This design was run with modified .lib files in place of the original ASAP7 PDK's. Gate delays, capacitances and power were changed (see the excerpt below), so these are not the results of the original ASAP7. The PDK's .lef, .gds and wire RC files are unchanged.

### config.mk
export PLATFORM = asap7
export DESIGN_NAME = conv_enc_bist
export DESIGN_NICKNAME = d
export VERILOG_FILES = /design/src/rtl/bist_pkg.sv /design/src/rtl/bist_delay_line.sv /design/src/rtl/conv_enc_bist.sv
export SDC_FILE = /design/constraint.sdc
export NUM_CORES = 1
export LEC_CHECK = 0
export BUFFER_PORTS_ARGS = -buffer_cell BUFx2_ASAP7_75t_R
export CORE_MARGIN = 2
export CORE_UTILIZATION = 30
export CORNER = WC
export DETAILED_ROUTE_END_ITERATION = 10
export GPL_TIMING_DRIVEN = 1
export PLACE_DENSITY_LB_ADDON = 0.08
export SETUP_SLACK_MARGIN = 15.0
export SLEW_MARGIN = 30
export SYNTH_ARGS = -nofsm -noshare
export SYNTH_HDL_FRONTEND = slang
export SYNTH_SLANG_ARGS = --single-unit
export WC_NLDM_LIB_FILES = /design/modified/asap7sc7p5t_AO_RVT_SS_nldm_211120.lib /design/modified/asap7sc7p5t_INVBUF_RVT_SS_nldm_220122.lib /design/modified/asap7sc7p5t_OA_RVT_SS_nldm_211120.lib /design/modified/asap7sc7p5t_SIMPLE_RVT_SS_nldm_211120.lib /design/modified/asap7sc7p5t_SEQ_RVT_SS_nldm_220123.lib
### constraint.sdc
# times in ps, capacitances in fF
create_clock -name clk -period 840 [get_ports clk]
set_input_delay 84 -clock clk [delete_from_list [all_inputs] [get_ports clk]]
set_output_delay 84 -clock clk [all_outputs]
set_load 3 [all_outputs]
### src/rtl/bist_pkg.sv
// Shared constants for the convolutional-encoder BIST engine: mode encodings,
// default generator polynomials and the default PRBS tap/seed values.
package bist_pkg;

  typedef enum logic [1:0] {
    MODE_FREE  = 2'b00,
    MODE_SELF  = 2'b01,
    MODE_ALT   = 2'b10,
    MODE_ALT_B = 2'b11
  } mode_e;

  localparam logic [7:0] PRBS_TAPS_DEF = 8'h8E;
  localparam logic [7:0] PRBS_SEED_DEF = 8'h01;
  localparam logic [2:0] G0_DEF        = 3'b111;
  localparam logic [2:0] G1_DEF        = 3'b101;

endpackage

### src/rtl/bist_delay_line.sv
// Width x depth shift register that advances only on enabled cycles;
// used to delay-match the reference tag against the decoder latency.
module bist_delay_line
  import bist_pkg::*;
#(
  parameter int unsigned W     = 3,
  parameter int unsigned DEPTH = 36
) (
  input  logic         clk,
  input  logic         rst_n,
  input  logic         en,
  input  logic [W-1:0] d,
  output logic [W-1:0] q
);

  logic [W-1:0] sr [DEPTH];

  always_ff @(posedge clk or negedge rst_n) begin
    if (!rst_n) begin
      for (int unsigned i = 0; i < DEPTH; i++) sr[i] <= '0;
    end else if (en) begin
      sr[0] <= d;
      for (int unsigned i = 1; i < DEPTH; i++) sr[i] <= sr[i-1];
    end
  end

  assign q = sr[DEPTH-1];

endmodule

### src/rtl/conv_enc_bist.sv
// PRBS source, rate-1/2 convolutional encoder, frame/sync generator and
// delay-matched scorer that grades the Viterbi decoder output on-chip.
module conv_enc_bist
  import bist_pkg::*;
#(
  parameter int unsigned       PRBS_W    = 8,
  parameter logic [PRBS_W-1:0] PRBS_TAPS = PRBS_W'(PRBS_TAPS_DEF),
  parameter logic [PRBS_W-1:0] PRBS_SEED = PRBS_W'(PRBS_SEED_DEF),
  parameter int unsigned       K         = 3,
  parameter logic [K-1:0]      G0        = K'(G0_DEF),
  parameter logic [K-1:0]      G1        = K'(G1_DEF),
  parameter int unsigned       FRAME_LEN = 100,
  parameter int unsigned       DELAY     = 36,
  parameter int unsigned       CNT_W     = 16
) (
  input  logic             clk,
  input  logic             rst_n,
  input  logic             en_i,
  input  logic [1:0]       mode_i,
  input  logic             clr_i,
  output logic             sync_o,
  output logic             self_test_o,
  output logic [1:0]       y_o,
  output logic             orig_bit_o,
  output logic             ref_bit_o,
  input  logic             dut_valid_i,
  input  logic             dut_bit_i,
  output logic             mismatch_o,
  output logic [CNT_W-1:0] st_bits_o,
  output logic [CNT_W-1:0] st_errs_o,
  output logic [CNT_W-1:0] fr_bits_o,
  output logic [CNT_W-1:0] fr_errs_o
);

  localparam int unsigned   CW       = $clog2(FRAME_LEN + 1);
  localparam logic [CW-1:0] CNT_LAST = CW'(FRAME_LEN);

  logic [CW-1:0]     cnt;
  logic [PRBS_W-1:0] lfsr;
  logic [K-2:0]      h;
  logic [K-1:0]      v;
  logic              st_next;
  logic              tag_mode, tag_sync;
  logic              score, err;

  function automatic logic [CNT_W-1:0] sat_inc(input logic [CNT_W-1:0] c, input logic inc);
    return (inc && (c != '1)) ? c + CNT_W'(1) : c;
  endfunction

  assign sync_o     = (cnt == CNT_LAST);
  assign orig_bit_o = lfsr[PRBS_W-1];
  assign v          = {orig_bit_o, h};
  assign y_o        = {^(v & G1), ^(v & G0)};

  // Mode only changes on the sync edge, so a frame is never split across modes.
  always_comb begin
    st_next = self_test_o;
    if (sync_o) begin
      case (mode_e'(mode_i))
        MODE_FREE: st_next = 1'b0;
        MODE_SELF: st_next = 1'b1;
        default:   st_next = ~self_test_o;
      endcase
    end
  end

  always_ff @(posedge clk or negedge rst_n) begin
    if (!rst_n) begin
      cnt         <= '0;
      lfsr        <= PRBS_SEED;
      h           <= '0;
      self_test_o <= 1'b0;
    end else if (en_i) begin
      cnt         <= sync_o ? '0 : cnt + CW'(1);
      lfsr        <= sync_o ? PRBS_SEED : {lfsr[PRBS_W-2:0], ^(lfsr & PRBS_TAPS)};
      h           <= sync_o ? '0 : {orig_bit_o, h[K-2:1]};
      self_test_o <= st_next;
    end
  end

  bist_delay_line #(
    .W     (3),
    .DEPTH (DELAY)
  ) u_tag_delay (
    .clk   (clk),
    .rst_n (rst_n),
    .en    (en_i),
    .d     ({orig_bit_o, self_test_o, sync_o}),
    .q     ({ref_bit_o, tag_mode, tag_sync})
  );

  assign score = en_i & dut_valid_i & ~tag_sync;
  assign err   = dut_bit_i ^ ref_bit_o;

  always_ff @(posedge clk or negedge rst_n) begin
    if (!rst_n) begin
      st_bits_o  <= '0;
      st_errs_o  <= '0;
      fr_bits_o  <= '0;
      fr_errs_o  <= '0;
      mismatch_o <= 1'b0;
    end else if (clr_i) begin
      st_bits_o  <= '0;
      st_errs_o  <= '0;
      fr_bits_o  <= '0;
      fr_errs_o  <= '0;
      mismatch_o <= 1'b0;
    end else if (score) begin
      mismatch_o <= err;
      if (tag_mode) begin
        st_bits_o <= sat_inc(st_bits_o, 1'b1);
        st_errs_o <= sat_inc(st_errs_o, err);
      end else begin
        fr_bits_o <= sat_inc(fr_bits_o, 1'b1);
        fr_errs_o <= sat_inc(fr_errs_o, err);
      end
    end
  end

endmodule

### asap7_excerpts/config.mk
# Some lines of asap7/config.mk
# The design's config.mk overrides what is set with ?=.
export DONT_USE_CELLS          = *x1p*_ASAP7* *xp*_ASAP7*
export DONT_USE_CELLS          += SDF* ICG*
export PLACE_DENSITY ?= 0.60
export MIN_ROUTING_LAYER       ?= M2
export MIN_CLK_ROUTING_LAYER   ?= M4
export MAX_ROUTING_LAYER       ?= M7
### asap7_excerpts/tech.lef
# Some lines of asap7/lef/asap7_tech_1x_201209.lef
LAYER M1
  TYPE ROUTING ;
  DIRECTION VERTICAL ;
  PITCH 0.036 ;
  WIDTH 0.018 ;
END M1
LAYER M2
  TYPE ROUTING ;
  DIRECTION HORIZONTAL ;
  WIDTH 0.018 ;
  PITCH 0.045 0.036 ;
END M2
LAYER M3
  TYPE ROUTING ;
  DIRECTION VERTICAL ;
  PITCH 0.036 ;
  WIDTH 0.018 ;
END M3
LAYER M4
  TYPE ROUTING ;
  DIRECTION HORIZONTAL ;
  PITCH 0.048 ;
  WIDTH 0.024 ;
END M4
LAYER M5
  TYPE ROUTING ;
  DIRECTION VERTICAL ;
  PITCH 0.048 ;
  WIDTH 0.024 ;
END M5
LAYER M6
  TYPE ROUTING ;
  DIRECTION HORIZONTAL ;
  PITCH 0.064 ;
  WIDTH 0.032 ;
END M6
LAYER M7
  TYPE ROUTING ;
  DIRECTION VERTICAL ;
  PITCH 0.064 ;
  WIDTH 0.032 ;
  TYPE ROUTING ;
  DIRECTION VERTICAL ;
END M7
# Some lines of asap7/lef/asap7sc7p5t_28_R_1x_220121a.lef
SITE asap7sc7p5t
  CLASS CORE ;
  SIZE 0.054 BY 0.270 ;
END asap7sc7p5t
### asap7_excerpts/setRC.tcl
# Some lines of asap7/setRC.tcl
# kohm/um and fF/um, for estimates until the routed wires are extracted.
set_layer_rc -layer M2 -resistance 4.62311E-02 -capacitance 1.84542E-01
set_layer_rc -layer M3 -resistance 3.63251E-02 -capacitance 1.53955E-01
set_layer_rc -layer M4 -resistance 2.03083E-02 -capacitance 1.89434E-01
set_layer_rc -layer M5 -resistance 1.93005E-02 -capacitance 1.71593E-01
set_layer_rc -layer M6 -resistance 1.18619E-02 -capacitance 1.76146E-01
set_layer_rc -layer M7 -resistance 1.25311E-02 -capacitance 1.47030E-01
set_wire_rc -signal -resistance 3.23151E-02 -capacitance 1.73323E-01
set_wire_rc -clock -resistance 5.13971E-02 -capacitance 1.44549E-01
### asap7_excerpts/modified/cells.lib
/* modified .lib (not the original values) */
/* An excerpt, not the whole library; the values are the modified ones that the flow read. Cells:
   for some kinds of gate, the type with the most instances after synthesis (run 1). Some cells of
   the worst setup path after synthesis (run 1) are included. Delay tables are given for some arcs
   of that path, cut to the rows and columns near its slews and loads. The other tables are samples,
   cut to their first index points. All files have the units and conditions of the first. Other
   cells, attributes and tables are omitted. */
/* /design/modified/asap7sc7p5t_AO_RVT_SS_nldm_211120.lib (modified) */
library (asap7sc7p5t_AO_RVT_SS_nldm_211120) {
  delay_model : table_lookup;
  capacitive_load_unit (1,ff);
  leakage_power_unit : "1pW";
  time_unit : "1ps";
  voltage_unit : "1V";
  nom_voltage : 0.63;
  lu_table_template (delay_template_7x7_x1) {
    variable_1 : input_net_transition;
    variable_2 : total_output_net_capacitance;
  }
  power_lut_template (power_template_7x7_x1) {
    variable_1 : input_transition_time;
    variable_2 : total_output_net_capacitance;
  }
  cell (AOI21x1_ASAP7_75t_R) {
    area : 0.11664;
    leakage_power () {
      value : 1320.4;
    }
    pin (Y) {
      direction : output;
      function : "(!A1 * !B) + (!A2 * !B)";
      timing () {
        related_pin : "A1";
        timing_sense : negative_unate;
        timing_type : combinational;
        cell_rise (delay_template_7x7_x1) {
          index_1 ("5, 10, 20");
          index_2 ("0.36, 0.72");
          values ( \
            "12.6467, 15.2278", \
            "13.8951, 16.495", \
            "16.2576, 18.9844" \
          );
        }
      }
      internal_power () {
        related_pin : "B";
        when : "(!A1 * !A2)";
        rise_power (power_template_7x7_x1) {
          index_1 ("5, 10, 20");
          index_2 ("0.36, 0.72");
          values ( \
            "0.190619, 0.192954", \
            "0.187334, 0.188572", \
            "0.183543, 0.184762" \
          );
        }
      }
    }
    pin (A1) {
      direction : input;
      capacitance : 1.09122;
      rise_capacitance : 1.08206;
      fall_capacitance : 1.09122;
    }
    pin (A2) {
      direction : input;
      capacitance : 0.938473;
      rise_capacitance : 0.938473;
      fall_capacitance : 0.936089;
    }
    pin (B) {
      direction : input;
      capacitance : 1.13033;
      rise_capacitance : 1.13033;
      fall_capacitance : 1.12809;
    }
  }
}
/* /design/modified/asap7sc7p5t_INVBUF_RVT_SS_nldm_220122.lib (modified) */
library (asap7sc7p5t_INVBUF_RVT_SS_nldm_211120) {
  lu_table_template (delay_template_7x7_x1) {
    variable_1 : input_net_transition;
    variable_2 : total_output_net_capacitance;
  }
  cell (BUFx2_ASAP7_75t_R) {
    area : 0.0729;
    leakage_power () {
      value : 980.668;
    }
    pin (Y) {
      direction : output;
      function : "A";
      timing () {
        related_pin : "A";
        timing_sense : positive_unate;
        timing_type : combinational;
        cell_rise (delay_template_7x7_x1) {
          index_1 ("5, 10");
          index_2 ("1.44, 2.88, 5.76");
          values ( \
            "25.3834, 30.893, 40.94", \
            "27.3564, 32.8906, 42.8343" \
          );
        }
      }
    }
    pin (A) {
      direction : input;
      capacitance : 0.67871;
      rise_capacitance : 0.67871;
      fall_capacitance : 0.678543;
    }
  }
  cell (INVx1_ASAP7_75t_R) {
    area : 0.04374;
    leakage_power () {
      value : 657.657;
    }
    pin (Y) {
      direction : output;
      function : "!A";
      timing () {
        related_pin : "A";
        timing_sense : negative_unate;
        timing_type : combinational;
        cell_rise (delay_template_7x7_x1) {
          index_1 ("5, 10, 20");
          index_2 ("0.72, 1.44");
          values ( \
            "11.6252, 17.1093", \
            "13.6954, 19.2174", \
            "17.7957, 23.4337" \
          );
        }
      }
    }
    pin (A) {
      direction : input;
      capacitance : 0.607704;
      rise_capacitance : 0.607704;
      fall_capacitance : 0.607018;
    }
  }
}
/* /design/modified/asap7sc7p5t_OA_RVT_SS_nldm_211120.lib (modified) */
library (asap7sc7p5t_OA_RVT_SS_nldm_211120) {
  lu_table_template (delay_template_7x7_x1) {
    variable_1 : input_net_transition;
    variable_2 : total_output_net_capacitance;
  }
  cell (OAI21x1_ASAP7_75t_R) {
    area : 0.11664;
    leakage_power () {
      value : 1050.07;
    }
    pin (Y) {
      direction : output;
      function : "(!A1 * !A2) + (!B)";
      timing () {
        related_pin : "A1";
        timing_sense : negative_unate;
        timing_type : combinational;
        cell_rise (delay_template_7x7_x1) {
          index_1 ("5, 10");
          index_2 ("0.72, 1.44, 2.88");
          values ( \
            "18.1345, 23.746, 34.7965", \
            "19.8275, 25.4123, 36.5423" \
          );
        }
      }
    }
    pin (A1) {
      direction : input;
      capacitance : 1.1105;
      rise_capacitance : 1.1105;
      fall_capacitance : 1.09996;
    }
    pin (A2) {
      direction : input;
      capacitance : 0.944316;
      rise_capacitance : 0.944316;
      fall_capacitance : 0.942299;
    }
    pin (B) {
      direction : input;
      capacitance : 1.26096;
      rise_capacitance : 1.25997;
      fall_capacitance : 1.26096;
    }
  }
}
/* /design/modified/asap7sc7p5t_SIMPLE_RVT_SS_nldm_211120.lib (modified) */
library (asap7sc7p5t_SIMPLE_RVT_SS_nldm_211120) {
  lu_table_template (delay_template_7x7_x1) {
    variable_1 : input_net_transition;
    variable_2 : total_output_net_capacitance;
  }
  power_lut_template (power_template_7x7_x1) {
    variable_1 : input_transition_time;
    variable_2 : total_output_net_capacitance;
  }
  cell (AND2x2_ASAP7_75t_R) {
    area : 0.08748;
    leakage_power () {
      value : 1287.32;
    }
    pin (Y) {
      direction : output;
      function : "(A * B)";
      timing () {
        related_pin : "A";
        timing_sense : positive_unate;
        timing_type : combinational;
        cell_rise (delay_template_7x7_x1) {
          index_1 ("5, 10");
          index_2 ("1.44, 2.88, 5.76");
          values ( \
            "28.0483, 33.6723, 43.5778", \
            "29.4617, 35.0829, 44.9954" \
          );
        }
      }
      internal_power () {
        related_pin : "B";
        rise_power (power_template_7x7_x1) {
          index_1 ("5, 10");
          index_2 ("1.44, 2.88, 5.76");
          values ( \
            "0.15551, 0.162286, 0.168304", \
            "0.153608, 0.159935, 0.166117" \
          );
        }
      }
    }
    pin (A) {
      direction : input;
      capacitance : 0.443021;
      rise_capacitance : 0.443021;
      fall_capacitance : 0.432782;
    }
    pin (B) {
      direction : input;
      capacitance : 0.485484;
      rise_capacitance : 0.484989;
      fall_capacitance : 0.485484;
    }
  }
  cell (NAND2x1_ASAP7_75t_R) {
    area : 0.08748;
    leakage_power () {
      value : 928.109;
    }
    pin (Y) {
      direction : output;
      function : "(!A) + (!B)";
      timing () {
        related_pin : "B";
        timing_sense : negative_unate;
        timing_type : combinational;
        cell_rise (delay_template_7x7_x1) {
          index_1 ("20, 40, 80");
          index_2 ("0.72, 1.44, 2.88");
          values ( \
            "22.8124, 29.0156, 41.427", \
            "30.0372, 38.204, 50.9892", \
            "40.005, 51.1059, 68.4132" \
          );
        }
      }
    }
    pin (A) {
      direction : input;
      capacitance : 1.3596;
      rise_capacitance : 1.3596;
      fall_capacitance : 1.31186;
    }
    pin (B) {
      direction : input;
      capacitance : 1.35893;
      rise_capacitance : 1.3588;
      fall_capacitance : 1.35893;
    }
  }
  cell (NOR3x1_ASAP7_75t_R) {
    area : 0.16038;
    leakage_power () {
      value : 1334.13;
    }
    pin (Y) {
      direction : output;
      function : "(!A * !B * !C)";
      timing () {
        related_pin : "A";
        timing_sense : negative_unate;
        timing_type : combinational;
        cell_rise (delay_template_7x7_x1) {
          index_1 ("5, 10");
          index_2 ("0.72, 1.44");
          values ( \
            "20.8445, 28.0674", \
            "22.443, 29.7443" \
          );
        }
      }
    }
    pin (A) {
      direction : input;
      capacitance : 1.26138;
      rise_capacitance : 1.26138;
      fall_capacitance : 1.25659;
    }
    pin (B) {
      direction : input;
      capacitance : 1.22273;
      rise_capacitance : 1.18607;
      fall_capacitance : 1.22273;
    }
    pin (C) {
      direction : input;
      capacitance : 1.1767;
      rise_capacitance : 1.13286;
      fall_capacitance : 1.1767;
    }
  }
  cell (OR3x1_ASAP7_75t_R) {
    area : 0.08748;
    leakage_power () {
      value : 1249.81;
    }
    pin (Y) {
      direction : output;
      function : "(A) + (B) + (C)";
    }
    pin (A) {
      direction : input;
      capacitance : 0.713933;
      rise_capacitance : 0.713933;
      fall_capacitance : 0.712971;
    }
    pin (B) {
      direction : input;
      capacitance : 0.664174;
      rise_capacitance : 0.655602;
      fall_capacitance : 0.664174;
    }
    pin (C) {
      direction : input;
      capacitance : 0.664851;
      rise_capacitance : 0.653237;
      fall_capacitance : 0.664851;
    }
  }
  cell (OR3x2_ASAP7_75t_R) {
    area : 0.10206;
    pin (Y) {
      direction : output;
      function : "(A) + (B) + (C)";
      timing () {
        related_pin : "A";
        timing_sense : positive_unate;
        timing_type : combinational;
        cell_fall (delay_template_7x7_x1) {
          index_1 ("40, 80, 160");
          index_2 ("2.88, 5.76");
          values ( \
            "83.3933, 96.2654", \
            "97.7119, 110.545", \
            "118.854, 132.338" \
          );
        }
      }
    }
    pin (A) {
      direction : input;
      capacitance : 0.714662;
      rise_capacitance : 0.714662;
      fall_capacitance : 0.713411;
    }
    pin (B) {
      direction : input;
      capacitance : 0.661388;
      rise_capacitance : 0.652109;
      fall_capacitance : 0.661388;
    }
    pin (C) {
      direction : input;
      capacitance : 0.699785;
      rise_capacitance : 0.688769;
      fall_capacitance : 0.699785;
    }
  }
  cell (OR4x1_ASAP7_75t_R) {
    area : 0.10206;
    pin (Y) {
      direction : output;
      function : "(A) + (B) + (C) + (D)";
      timing () {
        related_pin : "D";
        timing_sense : positive_unate;
        timing_type : combinational;
        cell_fall (delay_template_7x7_x1) {
          index_1 ("40, 80");
          index_2 ("0.72, 1.44");
          values ( \
            "79.8726, 87.9057", \
            "86.8349, 94.9703" \
          );
        }
      }
    }
    pin (A) {
      direction : input;
      capacitance : 0.720184;
      rise_capacitance : 0.720184;
      fall_capacitance : 0.716521;
    }
    pin (B) {
      direction : input;
      capacitance : 0.662844;
      rise_capacitance : 0.654525;
      fall_capacitance : 0.662844;
    }
    pin (C) {
      direction : input;
      capacitance : 0.657609;
      rise_capacitance : 0.647331;
      fall_capacitance : 0.657609;
    }
    pin (D) {
      direction : input;
      capacitance : 0.68243;
      rise_capacitance : 0.669878;
      fall_capacitance : 0.68243;
    }
  }
  cell (TIEHIx1_ASAP7_75t_R) {
    area : 0.04374;
    leakage_power () {
      value : 0.925386;
    }
    pin (H) {
      direction : output;
      function : "1";
    }
  }
  cell (XNOR2x2_ASAP7_75t_R) {
    area : 0.16038;
    leakage_power () {
      value : 2328.77;
    }
    pin (Y) {
      direction : output;
      function : "(A * B) + (!A * !B)";
      timing () {
        related_pin : "A";
        timing_sense : positive_unate;
        timing_type : combinational;
        when : "B";
        cell_rise (delay_template_7x7_x1) {
          index_1 ("5, 10, 20");
          index_2 ("1.44, 2.88");
          values ( \
            "46.083, 54.5877", \
            "47.9955, 56.5032", \
            "51.7649, 60.2569" \
          );
        }
      }
    }
    pin (A) {
      direction : input;
      capacitance : 1.05556;
      rise_capacitance : 1.05461;
      fall_capacitance : 1.05556;
    }
    pin (B) {
      direction : input;
      capacitance : 1.00479;
      rise_capacitance : 1.00479;
      fall_capacitance : 0.905168;
    }
  }
}
/* /design/modified/asap7sc7p5t_SEQ_RVT_SS_nldm_220123.lib (modified) */
library (asap7sc7p5t_SEQ_RVT_SS_nldm_220123) {
  lu_table_template (delay_template_7x7) {
    variable_1 : input_net_transition;
    variable_2 : total_output_net_capacitance;
  }
  power_lut_template (passive_power_template_7x1) {
    variable_1 : input_transition_time;
  }
  cell (DFFASRHQNx1_ASAP7_75t_R) {
    area : 0.37908;
    leakage_power () {
      value : 3964.35;
    }
    pin (QN) {
      direction : output;
      function : "IQN";
      timing () {
        related_pin : "CLK";
        timing_sense : non_unate;
        timing_type : rising_edge;
        cell_fall (delay_template_7x7) {
          index_1 ("5, 10, 20");
          index_2 ("2.88, 5.76");
          values ( \
            "128.829, 154.311", \
            "131.13, 156.595", \
            "135.697, 161.173" \
          );
        }
      }
    }
    pin (CLK) {
      direction : input;
      capacitance : 0.507759;
      rise_capacitance : 0.507759;
      fall_capacitance : 0.507073;
      internal_power () {
        when : "(!D * !RESETN * !SETN * !QN)";
        rise_power (passive_power_template_7x1) {
          index_1 ("5, 10, 20");
          values ( \
            "0.326893, 0.324472, 0.320637" \
          );
        }
      }
    }
    pin (D) {
      direction : input;
      capacitance : 0.617539;
      rise_capacitance : 0.617539;
      fall_capacitance : 0.610381;
    }
    pin (RESETN) {
      direction : input;
      capacitance : 0.823709;
      rise_capacitance : 0.823709;
      fall_capacitance : 0.820247;
    }
    pin (SETN) {
      direction : input;
      capacitance : 1.2009;
      rise_capacitance : 1.2009;
      fall_capacitance : 1.2003;
    }
    ff (IQN,IQNN) {
      clear : "!SETN";
      clocked_on : "CLK";
      next_state : "!D";
      preset : "!RESETN";
    }
  }
}
# results with the modified .lib
# Use of the excerpt's cells after synthesis (run 1)
[synth_cells_by_type] lib_cell="DFFASRHQNx1" count=191 total_area_um2=72.404
[synth_cells_by_type] lib_cell="AND2x2" count=113 total_area_um2=9.885
[synth_cells_by_type] lib_cell="AOI21x1" count=97 total_area_um2=11.314
[synth_cells_by_type] lib_cell="INVx1" count=83 total_area_um2=3.630
[synth_cells_by_type] lib_cell="BUFx2" count=38 total_area_um2=2.770
[synth_cells_by_type] lib_cell="OAI21x1" count=34 total_area_um2=3.966
[synth_cells_by_type] lib_cell="NAND2x1" count=31 total_area_um2=2.712
[synth_cells_by_type] lib_cell="OR3x1" count=31 total_area_um2=2.712
[synth_cells_by_type] lib_cell="XNOR2x2" count=22 total_area_um2=3.528
[synth_cells_by_type] lib_cell="NOR3x1" count=12 total_area_um2=1.925
[synth_cells_by_type] lib_cell="OR4x1" count=11 total_area_um2=1.123
[synth_cells_by_type] lib_cell="OR3x2" count=1 total_area_um2=0.102
[synth_cells_by_type] lib_cell="TIEHIx1" count=1 total_area_um2=0.044
[synth_cells_by_type] lib_cell="types not in the excerpt (19)" count=138 total_area_um2=14.726
[synth_cells_by_type] lib_cell="all cells" count=803 total_area_um2=130.841

# Cell delays on the worst setup path before layout (run 1)
# OpenSTA, ideal clock, no wires.
[synth_launch] kind="register to register" launch_clock_arrival_ps=0.0
[synth_path_arcs] lib_cell="DFFASRHQNx1" pins="CLK->QN" edges="rise->fall" in_slew_ps=0.0 fanout=6 load_fF=5.33 cell_delay_ps=148.2
[synth_path_arcs] lib_cell="OR4x2" pins="A->Y" edges="fall->fall" in_slew_ps=102.9 fanout=5 load_fF=3.97 cell_delay_ps=124.9
[synth_path_arcs] lib_cell="OR3x2" pins="A->Y" edges="fall->fall" in_slew_ps=54.5 fanout=6 load_fF=3.87 cell_delay_ps=93.0
[synth_path_arcs] lib_cell="OR5x1" pins="C->Y" edges="fall->fall" in_slew_ps=45.8 fanout=4 load_fF=3.03 cell_delay_ps=118.9
[synth_path_arcs] lib_cell="OR4x1" pins="D->Y" edges="fall->fall" in_slew_ps=65.1 fanout=1 load_fF=1.36 cell_delay_ps=91.4
[synth_path_arcs] lib_cell="NAND2x1" pins="B->Y" edges="fall->rise" in_slew_ps=38.8 fanout=1 load_fF=0.62 cell_delay_ps=28.5
[synth_capture] arrival_ps=605.0 required_time_ps=790.7 setup_slack_ps=185.7

# results with the modified .lib
==> results of run 1 <==
==> report_power, final <==
part           switching (mW)  internal (mW)  leakage (nW)
sequential             0.0248          0.325           475
clock                  0.0889          0.123          67.7
combinational          0.0450         0.0538           709
==> area by class of cell <==
class	count	area (µm²)
clock buffers	27	5.76
clock inverters	5	0.394
fillers	2059	270
inverters	83	3.69
multi-input cells	488	51.8
flip-flops and latches	191	72.4
well taps	152	4.43
tie cells	191	8.35
repair buffers	106	9.84
==> registers in the layout, indices dropped and copies added (netlist names) <==
| signal | cells |
|---|---|
| lfsr | 8 |
| mismatch_o | 1 |
| fr_errs_o | 16 |
| u_tag_delay.sr | 105 |
| st_errs_o | 16 |
| h | 2 |
| st_bits_o | 16 |
| u_tag_delay.q | 3 |
| cnt | 7 |
| self_test_o | 1 |
| fr_bits_o | 16 |
==> how the worst max path moves through the flow <==
| stage | from | to | slack (ps) | cells after the start |
|---|---|---|---|---|
| CTS | cnt[2]$_DFFE_PN0P_ | sync_o | 112 | 4 |
| floorplan | st_bits_o[0]$_DFFE_PN0P_ | st_bits_o[12]$_DFFE_PN0P_ | 186 | 5 |
| global route | cnt[2]$_DFFE_PN0P_ | sync_o | 113 | 5 |
| detailed placement | st_errs_o[1]$_DFFE_PN0P_ | st_errs_o[12]$_DFFE_PN0P_ | 161 | 7 |
| global placement | st_bits_o[0]$_DFFE_PN0P_ | st_bits_o[12]$_DFFE_PN0P_ | 167 | 5 |
| finish | cnt[2]$_DFFE_PN0P_ | sync_o | 151 | 5 |
==> routing by layer <==
layer | vias up | track usage | part of all wire
M1 | 3013 | - | -
M2 | 4658 | 0.121 | 0.47
M3 | 231 | 0.0893 | 0.45
M4 | 47 | 0.0173 | 0.051
M5 | 0 | 0.0180 | 0.027
M6 | 0 | 0 | 0
M7 | - | 0 | 0
==> kinds of logic (layout without fill, tap and decap cells) <==
group,Yosys count,in the layout,synth area share
xor gates and xnor gates,30,30,0.0370
AOI/OAI and AO/OA,186,186,0.163
buffers and inverters,123,221,0.0505
and+or+nand+nor,272,272,0.196
DFF,191,191,0.553
other,1,191,0.000334
==> synth_stat cells <==
| cell type | number | share of area |
|---|---|---|
| OAI22x1 | 1 | 0.0011 |
| XNOR2x1 | 2 | 0.0027 |
| OR4x2 | 8 | 0.0071 |
| OR2x2 | 9 | 0.0060 |
| OR4x1 | 11 | 0.0086 |
| AO21x1 | 11 | 0.0074 |
| BUFx2 | 38 | 0.021 |
| OR3x1 | 31 | 0.021 |
| NOR2x1 | 12 | 0.0080 |
| OAI21x1 | 34 | 0.030 |
| BUFx3 | 1 | 0.00067 |
| TIEHIx1 | 1 | 0.00033 |
| OR5x2 | 1 | 0.0010 |
| AND2x2 | 113 | 0.076 |
| OA211x2 | 13 | 0.012 |
| OA21x2 | 26 | 0.020 |
| NOR3x1 | 12 | 0.015 |
| INVx1 | 83 | 0.028 |
| OR5x1 | 9 | 0.0080 |
| XOR2x2 | 6 | 0.0074 |
| AOI22x1 | 1 | 0.0011 |
| BUFx4f | 1 | 0.00089 |
| AOI211x1 | 2 | 0.0027 |
| AO211x2 | 1 | 0.0018 |
| AND4x1 | 9 | 0.0070 |
| NAND3x1 | 2 | 0.0025 |
| OR3x2 | 1 | 0.00078 |
| XNOR2x2 | 22 | 0.027 |
| AOI21x1 | 97 | 0.086 |
| DFFASRHQNx1 | 191 | 0.55 |
| AND3x1 | 23 | 0.015 |
| NAND2x1 | 31 | 0.021 |
==> worst max-delay path, delay by kind of cell, from the launching register on <==
| kind | cells | cell delay [ps] |
|---|---|---|
| flops | 1 | 151 |
| buf+inv | 3 | 158 |
| simple gates | 2 | 139 |
==> metrics by stage <==
step,total power [mW],worst slack [ps],hold WS [ps],util
floorplan,0.439,186,30.9,-
global placement,0.454,167,102,0.346
detailed placement,0.456,161,102,0.349
CTS,0.668,112,2.94,0.365
global route,0.683,113,7.89,0.367
finish,0.662,151,23.2,0.367
==> results.md, run 1 <==
* Run status: finished clean
* Synthesized area at ~130 µm²
* Drt pass-1 iters at 3
* Mapped Cells at 803
* Seq/Total Area, Yosys at 0.553
* CP max FO at 7
* R2R setup slack at 156 ps
* M3 routed WL at ~1100 µm
* GRT Total Usage at 0.0497
* Fin crit share at 0.820
* Crit path capture type: output pin
* Max cap viols at 0
* Area delta synth->final at 19.7%
* IO Count at 79
* CTS Hold Bufs at 8
* Die height at ~25 µm
* DRC Markers at 0
* Num CTS Buffers at 17
* HP Class: in2reg
* Vias in the first global route at 7342
* First-pass GRT wire length at around 3900 µm
* Post-Layout Inst Area at 157 µm²
* Worst Skew at 14.8 ps
* Placer congestion estimate at 0.507
* Grt ovf at 0
* CTS tree: built
* Clock slew at reported path FFs at between 30 and 40 ps
* Ant diodes at 0
* Final hold vios at 0
* Total die area at 619 µm²
* Cells after DPL at 1198
* Startpoint Class: flop
* Die Wd at 24.9 µm
* Layout Cells excl Fill at about 1.2k
* Worst Path Required at 756 ps
* Most used cell, CP: AND4x1
* Initial DRC Count at 170
* Setup Viol. Count Final at 0
* Worst-margin pin slew at 206 ps
* Synth cell types at 32
* Share of cells above drive strength 1 at 0.311
* Pwr Density at 4230 mW/mm²
* Starting density of the core at 0.307
* Routed M2 length at 1150 µm
* Crit-path cells: INVx1 > AND4x1 > AND4x1 > BUFx3 > BUFx2
* Hold EP: self_test_o$_DFFE_PN0P_
* Drt via density at 6.40
* Per-cell routed wire length at 1.97 µm
* Static leakage at 1250 nW
* Worst vdd ir at ~0.0015 V
* Final min period at ~690 ps
* M4 WL post-DR at around 130 µm
* Final antenna-violating net count at 0
* CP max stage delay at between 150 and 200 ps
* Setup TNS Final at 0 ps
* Vias at 7949
* CTS Buffer Depth at 2
* Largest net degree at the start of global routing at 103
* #FFs+latches synth at ~190
* Final wirelength at 2450 µm
* Layout Nets at 1086
* Worst hold stages at 5
* Core area at 427 µm²
* Crit Path Class: reg2out
* Slew headroom at 0.356
* Root Buffer: BUFx4
* Hold path start: mode_i[0]
* RSZ-0062 raised after global routing: no
* Fmax at 1.45 GHz
* Worst path arrival time at 605 ps
* Slew Viols, Final at 0
* Avg Cell Area, Syn at approximately 0.16 µm²
* Number of setup buffers added after CTS at 0
* Commonest cells after routing, fill and taps aside: DFFASRHQNx1 (191), TIEHIx1 (191), AND2x2 (113)
* Synth warn at 1
* Port Buffers at between 70 and 80
* Dpl cell area at around 150 µm²
* R2R depth at 5
* R2R Path End: st_bits_o[12]$_DFFE_PN0P_
* # rows at 76
* TritonCTS Sinks at 191
* Critical path's slowest cell: DFFASRHQNx1
* DP Wirelength at 1630 µm
* Worst-skew pair later-pin latency at 161 ps
* # H-tree levels at 4
* Origin of the critical flop-to-flop path: st_bits_o[0]$_DFFE_PN0P_
Power figures use the tool's default switching activity.
==> run 2: changes to the inputs <==
Settings changed: ABC_AREA from default to 1.
Clock period 840 ps to 570 ps, I/O delays scaled along.
# results with the modified .lib
==> results.md, run 2 <==
* HP Class: in2reg (unchanged)
* Synth cell count leaders: DFFASRHQNx1 (191), AOI21x1 (152), AND2x2 (132), INVx1 (116), AND3x1 (75) (was DFFASRHQNx1 (191), AND2x2 (113), AOI21x1 (97), INVx1 (83), BUFx2 (38))
* Largest net degree at the start of global routing at 108 (was 103)
* # rows at 80 (was 76)
* IO Count at 79 (unchanged)
* Final hold vios at 0 (unchanged)
* Max cap viols at 0 (unchanged)
* Drt pass-1 iters at 4 (was 3)
* Total die area at 671 µm² (was 619 µm²)
* Synthesized area at 144 µm² (was 131 µm²)
* Slew Viols, Final at 0 (unchanged)
* Top cell type's share of synthesized area at 0.503 (was 0.553)
* Final min period at 541 ps
* Pwr Total at 0.999 mW (was 0.662 mW)
* Starting density of the core at 0.306 (was 0.307)
* Run status: finished clean (unchanged)
* TritonCTS Sinks at 191 (unchanged)
* Vias at 9070 (was 7949)
* Max FFs per register at 105 (unchanged)
* Worst vdd ir at 0.00270 V (was 0.00150 V)
* Share of cells above drive strength 1 at 0.270 (was 0.311)
* Pwr Density at 5770 mW/mm² (was 4230 mW/mm²)
* Num CTS Buffers at 17 (unchanged)
* Fmax at 1.85 GHz
* Synth top area cells: DFFASRHQNx1 (50%), AOI21x1 (12%), AND2x2 (8.0%) (was DFFASRHQNx1 (55%), AOI21x1 (8.6%), AND2x2 (7.6%))
* Post-synth top flop: DFFASRHQNx1 (unchanged)
* Synth cell types at 31 (was 32)
* Filler cell count at 2358 (was 2059)
* Area delta synth->final at 20.3% (was 19.7%)
* Commonest cells after routing, fill and taps aside: DFFASRHQNx1 (191), TIEHIx1 (191), AOI21x1 (152) (was DFFASRHQNx1 (191), TIEHIx1 (191), AND2x2 (113))
* Top reg by flops: u_tag_delay.sr (unchanged)
* Mapped Cells at 954 (was 803)
* Origin of the critical flop-to-flop path: st_errs_o[1]$_DFFE_PN0P_ (was st_bits_o[0]$_DFFE_PN0P_)
* Yosys top cell by area: DFFASRHQNx1 (unchanged)
* R2R depth at 7 (was 5)
* Post-Layout Inst Area at 173 µm² (was 157 µm²)
* DRC Markers at 0 (unchanged)
* Startpoint Class: flop (unchanged)
* Crit path capture type: flop (was output pin)
* Vias in the first global route at 8601 (was 7342)
* Most frequent cell after synthesis: DFFASRHQNx1 (unchanged)
* Setup Viol. Count Final at 0 (unchanged)
* Worst path arrival time at 637 ps (was 605 ps)
* CTS Buffer Depth at 2 (unchanged)
* Hold EP: self_test_o$_DFFE_PN0P_ (unchanged)
* Placer congestion estimate at 0.515 (was 0.507)
* First-pass GRT wire length at 4650 µm (was 3940 µm)
* Hold path start: mode_i[0] (unchanged)
* Worst-margin pin slew at 163 ps (was 206 ps)
* Dpl cell area at 163 µm² (was 149 µm²)
* Drt via density at 6.38 (was 6.40)
* Die height at 25.9 µm (was 24.9 µm)
* Per-cell routed wire length at 2.02 µm (was 1.97 µm)
* DP Wirelength at 2000 µm (was 1630 µm)
* Port Buffers at 78 (unchanged)
* GRT Total Usage at 0.0538 (was 0.0497)
* Fin crit share at 0.949
* Root Buffer: BUFx8 (was BUFx4)
* Final antenna-violating net count at 0 (unchanged)
* Avg Cell Area, Syn at 0.151 µm² (was 0.163 µm²)
* # H-tree levels at 4 (unchanged)
* Setup TNS Final at 0 ps (unchanged)
* Final wirelength at 2880 µm (was 2450 µm)
* Worst Path Required at 666 ps (was 756 ps)
* Seq/Total Area, Yosys at 0.503 (was 0.553)
* CTS tree: built (unchanged)
* Grt ovf at 0 (unchanged)
* CP max FO at 8 (was 7)
* Static leakage at 1340 nW (was 1250 nW)
* Crit Path Class: reg2reg (was reg2out)
* RSZ-0062 raised after global routing: yes (was no)
* Worst Skew at 23.8 ps (was 14.8 ps)
* R2R setup slack at 29 ps (was 156 ps)
* Async S/R FF share, synth at 1.00 (unchanged)
* Worst-skew pair later-pin latency at 149 ps (was 161 ps)
* Crit path from: st_errs_o[1]$_DFFE_PN0P_ (was cnt[2]$_DFFE_PN0P_)
* Synth warn at 1 (unchanged)
* Worst hold stages at 5 (unchanged)
* R2R Path End: st_errs_o[11]$_DFFE_PN0P_ (was st_bits_o[12]$_DFFE_PN0P_)
* Initial DRC Count at 120 (was 170)
* Core area at 471 µm² (was 427 µm²)
* Clock slew at reported path FFs at 25 ps (was 30 ps)
* Ant diodes at 0 (unchanged)
* Slew headroom at 0.492 (was 0.356)
* Die Wd at 25.9 µm (was 24.9 µm)
* #FFs+latches synth at 191 (unchanged)
* Layout Nets at 1256 (was 1086)
run 2: cell types whose count changed after synthesis, moves of 15 or more:
cell,before,now
AOI21x1,97,152
AND3x1,23,75
INVx1,83,116
OR3x1,31,8
NAND2x1,31,16
AND2x2,113,132
OAI21x1,34,63
OA21x2,26,6
NOR2x1,12,51
XNOR2x2,22,2
run 2: through the flow:
| stage | hold slack [ps] | worst slack, ps | std cells | utilization |
|---|---|---|---|---|
| floorplan | 3.88 | 40.9 | 1144 | - |
| global placement | 94.0 | 22.4 | 1367 | 0.344 |
| detailed placement | 63.8 | 14.3 | 1369 | 0.345 |
| CTS | 0.912 | 14.9 | 1413 | 0.366 |
| global route | 4.73 | 5.99 | 1421 | 0.368 |
| finish | 6.82 | 28.8 | 1421 | 0.368 |
run 2: final cells by class:
class | count | area, µm² | share of cell area
sequential | 191 | 72.4 | 0.418
multi-input combinational | 593 | 62.3 | 0.359
tap | 160 | 4.67 | 0.0269
timing repair buffer | 130 | 11.3 | 0.0652
tie | 191 | 8.35 | 0.0482
inverter | 124 | 5.73 | 0.0331
clock buffer | 19 | 5.95 | 0.0343
clock inverter | 13 | 2.58 | 0.0149
run 2: worst max-delay path, stage by stage (launching register included):
cell and delay, ps:
DFFASRHQNx1 138, NOR2x2 44, AND2x2 49, AND3x1 33, AOI21x1 67, INVx1 89
AO21x1 54, AOI21x1 20
run 2: cells by family after synthesis:
| family | count (synthesis) | synth area share |
|---|---|---|
| flops | 191 | 0.503 |
| simple gates | 305 | 0.192 |
| compound gates | 270 | 0.220 |
| xor+xnor | 18 | 0.0200 |
| buf+inv | 169 | 0.0645 |
| other cells | 1 | 0.000304 |
run 2: worst max-delay path by stage:
stage,end,slack (ps),cells past startpoint
after floorplan,st_bits_o[8]$_DFFE_PN0P_,41,8
after global placement,st_bits_o[3]$_DFFE_PN0P_,22,7
after detailed placement,st_bits_o[3]$_DFFE_PN0P_,14,7
after CTS,st_bits_o[11]$_DFFE_PN0P_,15,7
after global routing,st_errs_o[11]$_DFFE_PN0P_,6,6
final,st_errs_o[11]$_DFFE_PN0P_,29,7
run 2: report_power, final:
group          total (mW)  internal [mW]  switching (mW)
combinational       0.144         0.0687          0.0744
sequential          0.489          0.462          0.0261
clock               0.366          0.206           0.161
total               0.999          0.737           0.261
run 2: repair_timing:
item,in CTS,in global routing
hold buffers,11,0
setup buffers,1,6
setup endpoints to repair,2,19
hold endpoints to repair,98,0
pin swaps,0,4
run 2: metal layers:
| layer | up-vias | wire length (µm) | GRT usage |
|---|---|---|---|
| M5 | 0 | 55 | 0.0136 |
| M2 | 5279 | 1260 | 0.124 |
| M4 | 54 | 144 | 0.0192 |
| M3 | 234 | 1420 | 0.106 |
| M6 | 0 | 0 | 0 |
| M1 | 3503 | - | - |
| M7 | - | 0 | 0 |
==> run 3: changes to the inputs <==
Settings changed: BUFFER_PORTS_ARGS -buffer_cell BUFx2_ASAP7_75t_R to default, CORE_UTILIZATION 30 to 55, DONT_BUFFER_PORTS from default to 1, SYNTH_HIERARCHICAL from default to 1, SYNTH_MINIMUM_KEEP_SIZE from default to 0.
# results with the modified .lib
==> results.md, run 3 <==
* Vias at 8899 (was 9070)
* First-pass GRT wire length at 3980 µm (was 4650 µm)
* Avg Cell Area, Syn at 0.156 µm² (was 0.151 µm²)
* Port Buffers at 0 (was 78)
* HP Class: in2async (was in2reg)
* Crit Path Class: reg2reg (unchanged)
* GRT Total Usage at 0.0687 (was 0.0538)
* Layout Cells excl Fill at 1342 (was 1421)
* Reg area at 72.4 µm² (unchanged)
* Placer congestion estimate at 0.513 (was 0.515)
* Drt via density at 6.63 (was 6.38)
* DP Wirelength at 1610 µm (was 2000 µm)
* Drt pass-1 iters at 4 (unchanged)
* Dpl cell area at 161 µm² (was 163 µm²)
* Setup Viol. Count Final at 0 (unchanged)
* Final antenna-violating net count at 0 (unchanged)
* CTS tree: built (unchanged)
* Root Buffer: BUFx4 (was BUFx8)
* Startpoint Class: flop (unchanged)
* Ant diodes at 0 (unchanged)
* Area delta synth->final at 13.2% (was 20.3%)
* Multi-input gate area at 67.0 µm² (was 62.3 µm²)
* Filler cell count at 1426 (was 2358)
* Max cap viols at 0 (unchanged)
* Share of cells above drive strength 1 at 0.240 (was 0.270)
* Largest net degree at the start of global routing at 192 (was 108)
* CP max stage delay at 148 ps (was 138 ps)
* Clock slew at reported path FFs at 31 ps (was 25 ps)
* Total die area at 426 µm² (was 671 µm²)
* Worst path arrival time at 671 ps (was 637 ps)
* Slew Viols, Final at 0 (unchanged)
* Top reg by flops: u_tag_delay/sr (was u_tag_delay.sr)
* Yosys top cell by area: DFFASRHQNx1 (unchanged)
* IO Count at 79 (unchanged)
* # rows at 61 (was 80)
* Most frequent cell after synthesis: DFFASRHQNx1 (unchanged)
* DRC Markers at 0 (unchanged)
* Mapped Cells at 973 (was 954)
* Crit path capture type: flop (unchanged)
* #FFs+latches synth at 191 (unchanged)
* Worst Skew at 11.8 ps (was 23.8 ps)
* # H-tree levels at 4 (unchanged)
* Worst Path Buf+Inv at 1 (unchanged)
* Slew headroom at 0.546 (was 0.492)
* Static leakage at 1370 nW (was 1340 nW)
* Pwr Total at 0.932 mW (was 0.999 mW)
* Post-Layout Inst Area at 172 µm² (was 173 µm²)
* Final hold vios at 0 (unchanged)
* Synthesized area at 152 µm² (was 144 µm²)
* Core area at 273 µm² (was 471 µm²)
* Cells after DPL at 1281 (was 1369)
* CTS Buffer Depth at 2 (unchanged)
* Post-synth top flop: DFFASRHQNx1 (unchanged)
* Critical path's slowest cell: DFFASRHQNx1 (unchanged)
* Commonest cells after routing, fill and taps aside: DFFASRHQNx1 (191), TIEHIx1 (191), AOI21x1 (160) (was DFFASRHQNx1 (191), TIEHIx1 (191), AOI21x1 (152))
* Worst Path Required at 706 ps (was 666 ps)
* Final min period at 536 ps (was 541 ps)
* Fmax at 1.87 GHz (was 1.85 GHz)
* TritonCTS Sinks at 191 (unchanged)
* CP max FO at 12 (was 8)
* Run status: finished clean (unchanged)
* Synth warn at 33 (was 1)
* Cell family with most CP delay: simple AND/OR/NAND/NOR gates (was compound AO/OA/AOI/OAI gates)
* Starting density of the core at 0.557 (was 0.306)
* Max FFs per register at 105 (unchanged)
* Synth top area cells: DFFASRHQNx1 (48%), AOI21x1 (12%), OAI21x1 (6.2%) (was DFFASRHQNx1 (50%), AOI21x1 (12%), AND2x2 (8.0%))
* Vias in the first global route at 8161 (was 8601)
* Fin crit share at 0.940 (was 0.949)
* Top cell type's share of synthesized area at 0.476 (was 0.503)
* Setup TNS Final at 0 ps (unchanged)
* Initial DRC Count at 190 (was 120)
* Per-cell routed wire length at 1.78 µm (was 2.02 µm)
* Worst vdd ir at 0.00296 V (was 0.00270 V)
* Synth cell count leaders: DFFASRHQNx1 (191), AOI21x1 (160), INVx1 (115), AND2x2 (84), OAI21x1 (81) (was DFFASRHQNx1 (191), AOI21x1 (152), AND2x2 (132), INVx1 (116), AND3x1 (75))
* Worst-margin pin slew at 145 ps (was 163 ps)
* Synth cell types at 34 (was 31)
* Final wirelength at 2390 µm (was 2880 µm)
* Worst-skew pair later-pin latency at 149 ps (about the same)
* Die height at 20.6 µm (was 25.9 µm)
* Layout Nets at 1215 (was 1256)
* Async S/R FF share, synth at 1.00 (unchanged)
* Seq/Total Area, Yosys at 0.476 (was 0.503)
* Num CTS Buffers at 17 (unchanged)
* Pwr Density at 5410 mW/mm² (was 5770 mW/mm²)
* Crit-path cells: NOR2x2 > AND3x1 > AND4x2 > NOR2x2 > INVx4 > OAI21x1 (was NOR2x2 > AND2x2 > AND3x1 > AOI21x1 > INVx1 > AO21x1 > AOI21x1)
* Die Wd at 20.6 µm (was 25.9 µm)
* Most used cell, CP: NOR2x2 (was AOI21x1)
* RSZ-0062 raised after global routing: no (was yes)
* Grt ovf at 0 (unchanged)
[run 3: kinds of logic (layout without fill, tap and decap cells)]
family          Yosys count  in the layout  synth area share
xor+xnor                 14             14            0.0148
compound gates          292            292             0.226
other cells               2            191          0.000575
buf+inv                 176            234            0.0841
simple gates            298            298             0.199
flops                   191            191             0.476
[run 3: final cells by class]
cell class / count / share of cell area
tie: 191 / 0.0485
sequential: 191 / 0.420
timing repair buffer: 74 / 0.0505
clock buffer: 20 / 0.0258
multi-input combinational: 604 / 0.389
clock inverter: 12 / 0.0107
inverter: 128 / 0.0344
tap: 122 / 0.0207
[run 3: worst register-to-register path: stages, from the launching register on]
cell         delay, ps
DFFASRHQNx1        148
NOR2x2              53
AND3x1              73
AND4x2              91
NOR2x2              68
INVx4               59
OAI21x1             32
[run 3: where the power goes]
group	internal [mW]	switching [mW]
combinational	0.0746	0.0764
clock	0.152	0.137
sequential	0.462	0.0288
[run 3: final timing paths]
path	from	endpoint	slack, ps	cells past startpoint
max	fr_bits_o[1]$_DFFE_PN0P_	fr_bits_o[3]$_DFFE_PN0P_	34	6
min	rst_n	fr_errs_o[11]$_DFFE_PN0P_	7	5
max reg2reg	fr_bits_o[1]$_DFFE_PN0P_	fr_bits_o[3]$_DFFE_PN0P_	34	6
min reg2reg	u_tag_delay/sr[8]$_DFFE_PN0P_	u_tag_delay/sr[8]$_DFFE_PN0P_	100	1
max in group asynchronous	rst_n	u_tag_delay/sr[64]$_DFFE_PN0P_	345	7
min in group clk	mode_i[1]	self_test_o$_DFFE_PN0P_	13	5
[run 3: repair_timing]
action / 4_1_cts / 5_1_grt
setup endpoints to repair: 1 / 6
endpoints found under the hold margin: 369 / 93
pin swaps: 0 / 3
hold buffers: 14 / 6
setup buffers: 1 / 1
[run 3: stage by stage]
step                      setup WS, ps  hold slack, ps   util
after floorplan                   16.1            3.88      -
after global placement            34.1            26.2  0.587
after detailed placement          26.1            26.3  0.589
after CTS                         18.3          0.0513  0.617
after global routing              15.1           0.882  0.631
final                             34.4            7.13  0.631
[run 3: per-layer routing]
| layer | wire length [µm] | vias up | global-route usage |
|---|---|---|---|
| M7 | 0 | - | 0 |
| M1 | - | 3444 | - |
| M3 | 1190 | 336 | 0.135 |
| M5 | 52 | 0 | 0.0148 |
| M6 | 0 | 0 | 0 |
| M4 | 195 | 61 | 0.0252 |
| M2 | 955 | 5058 | 0.162 |
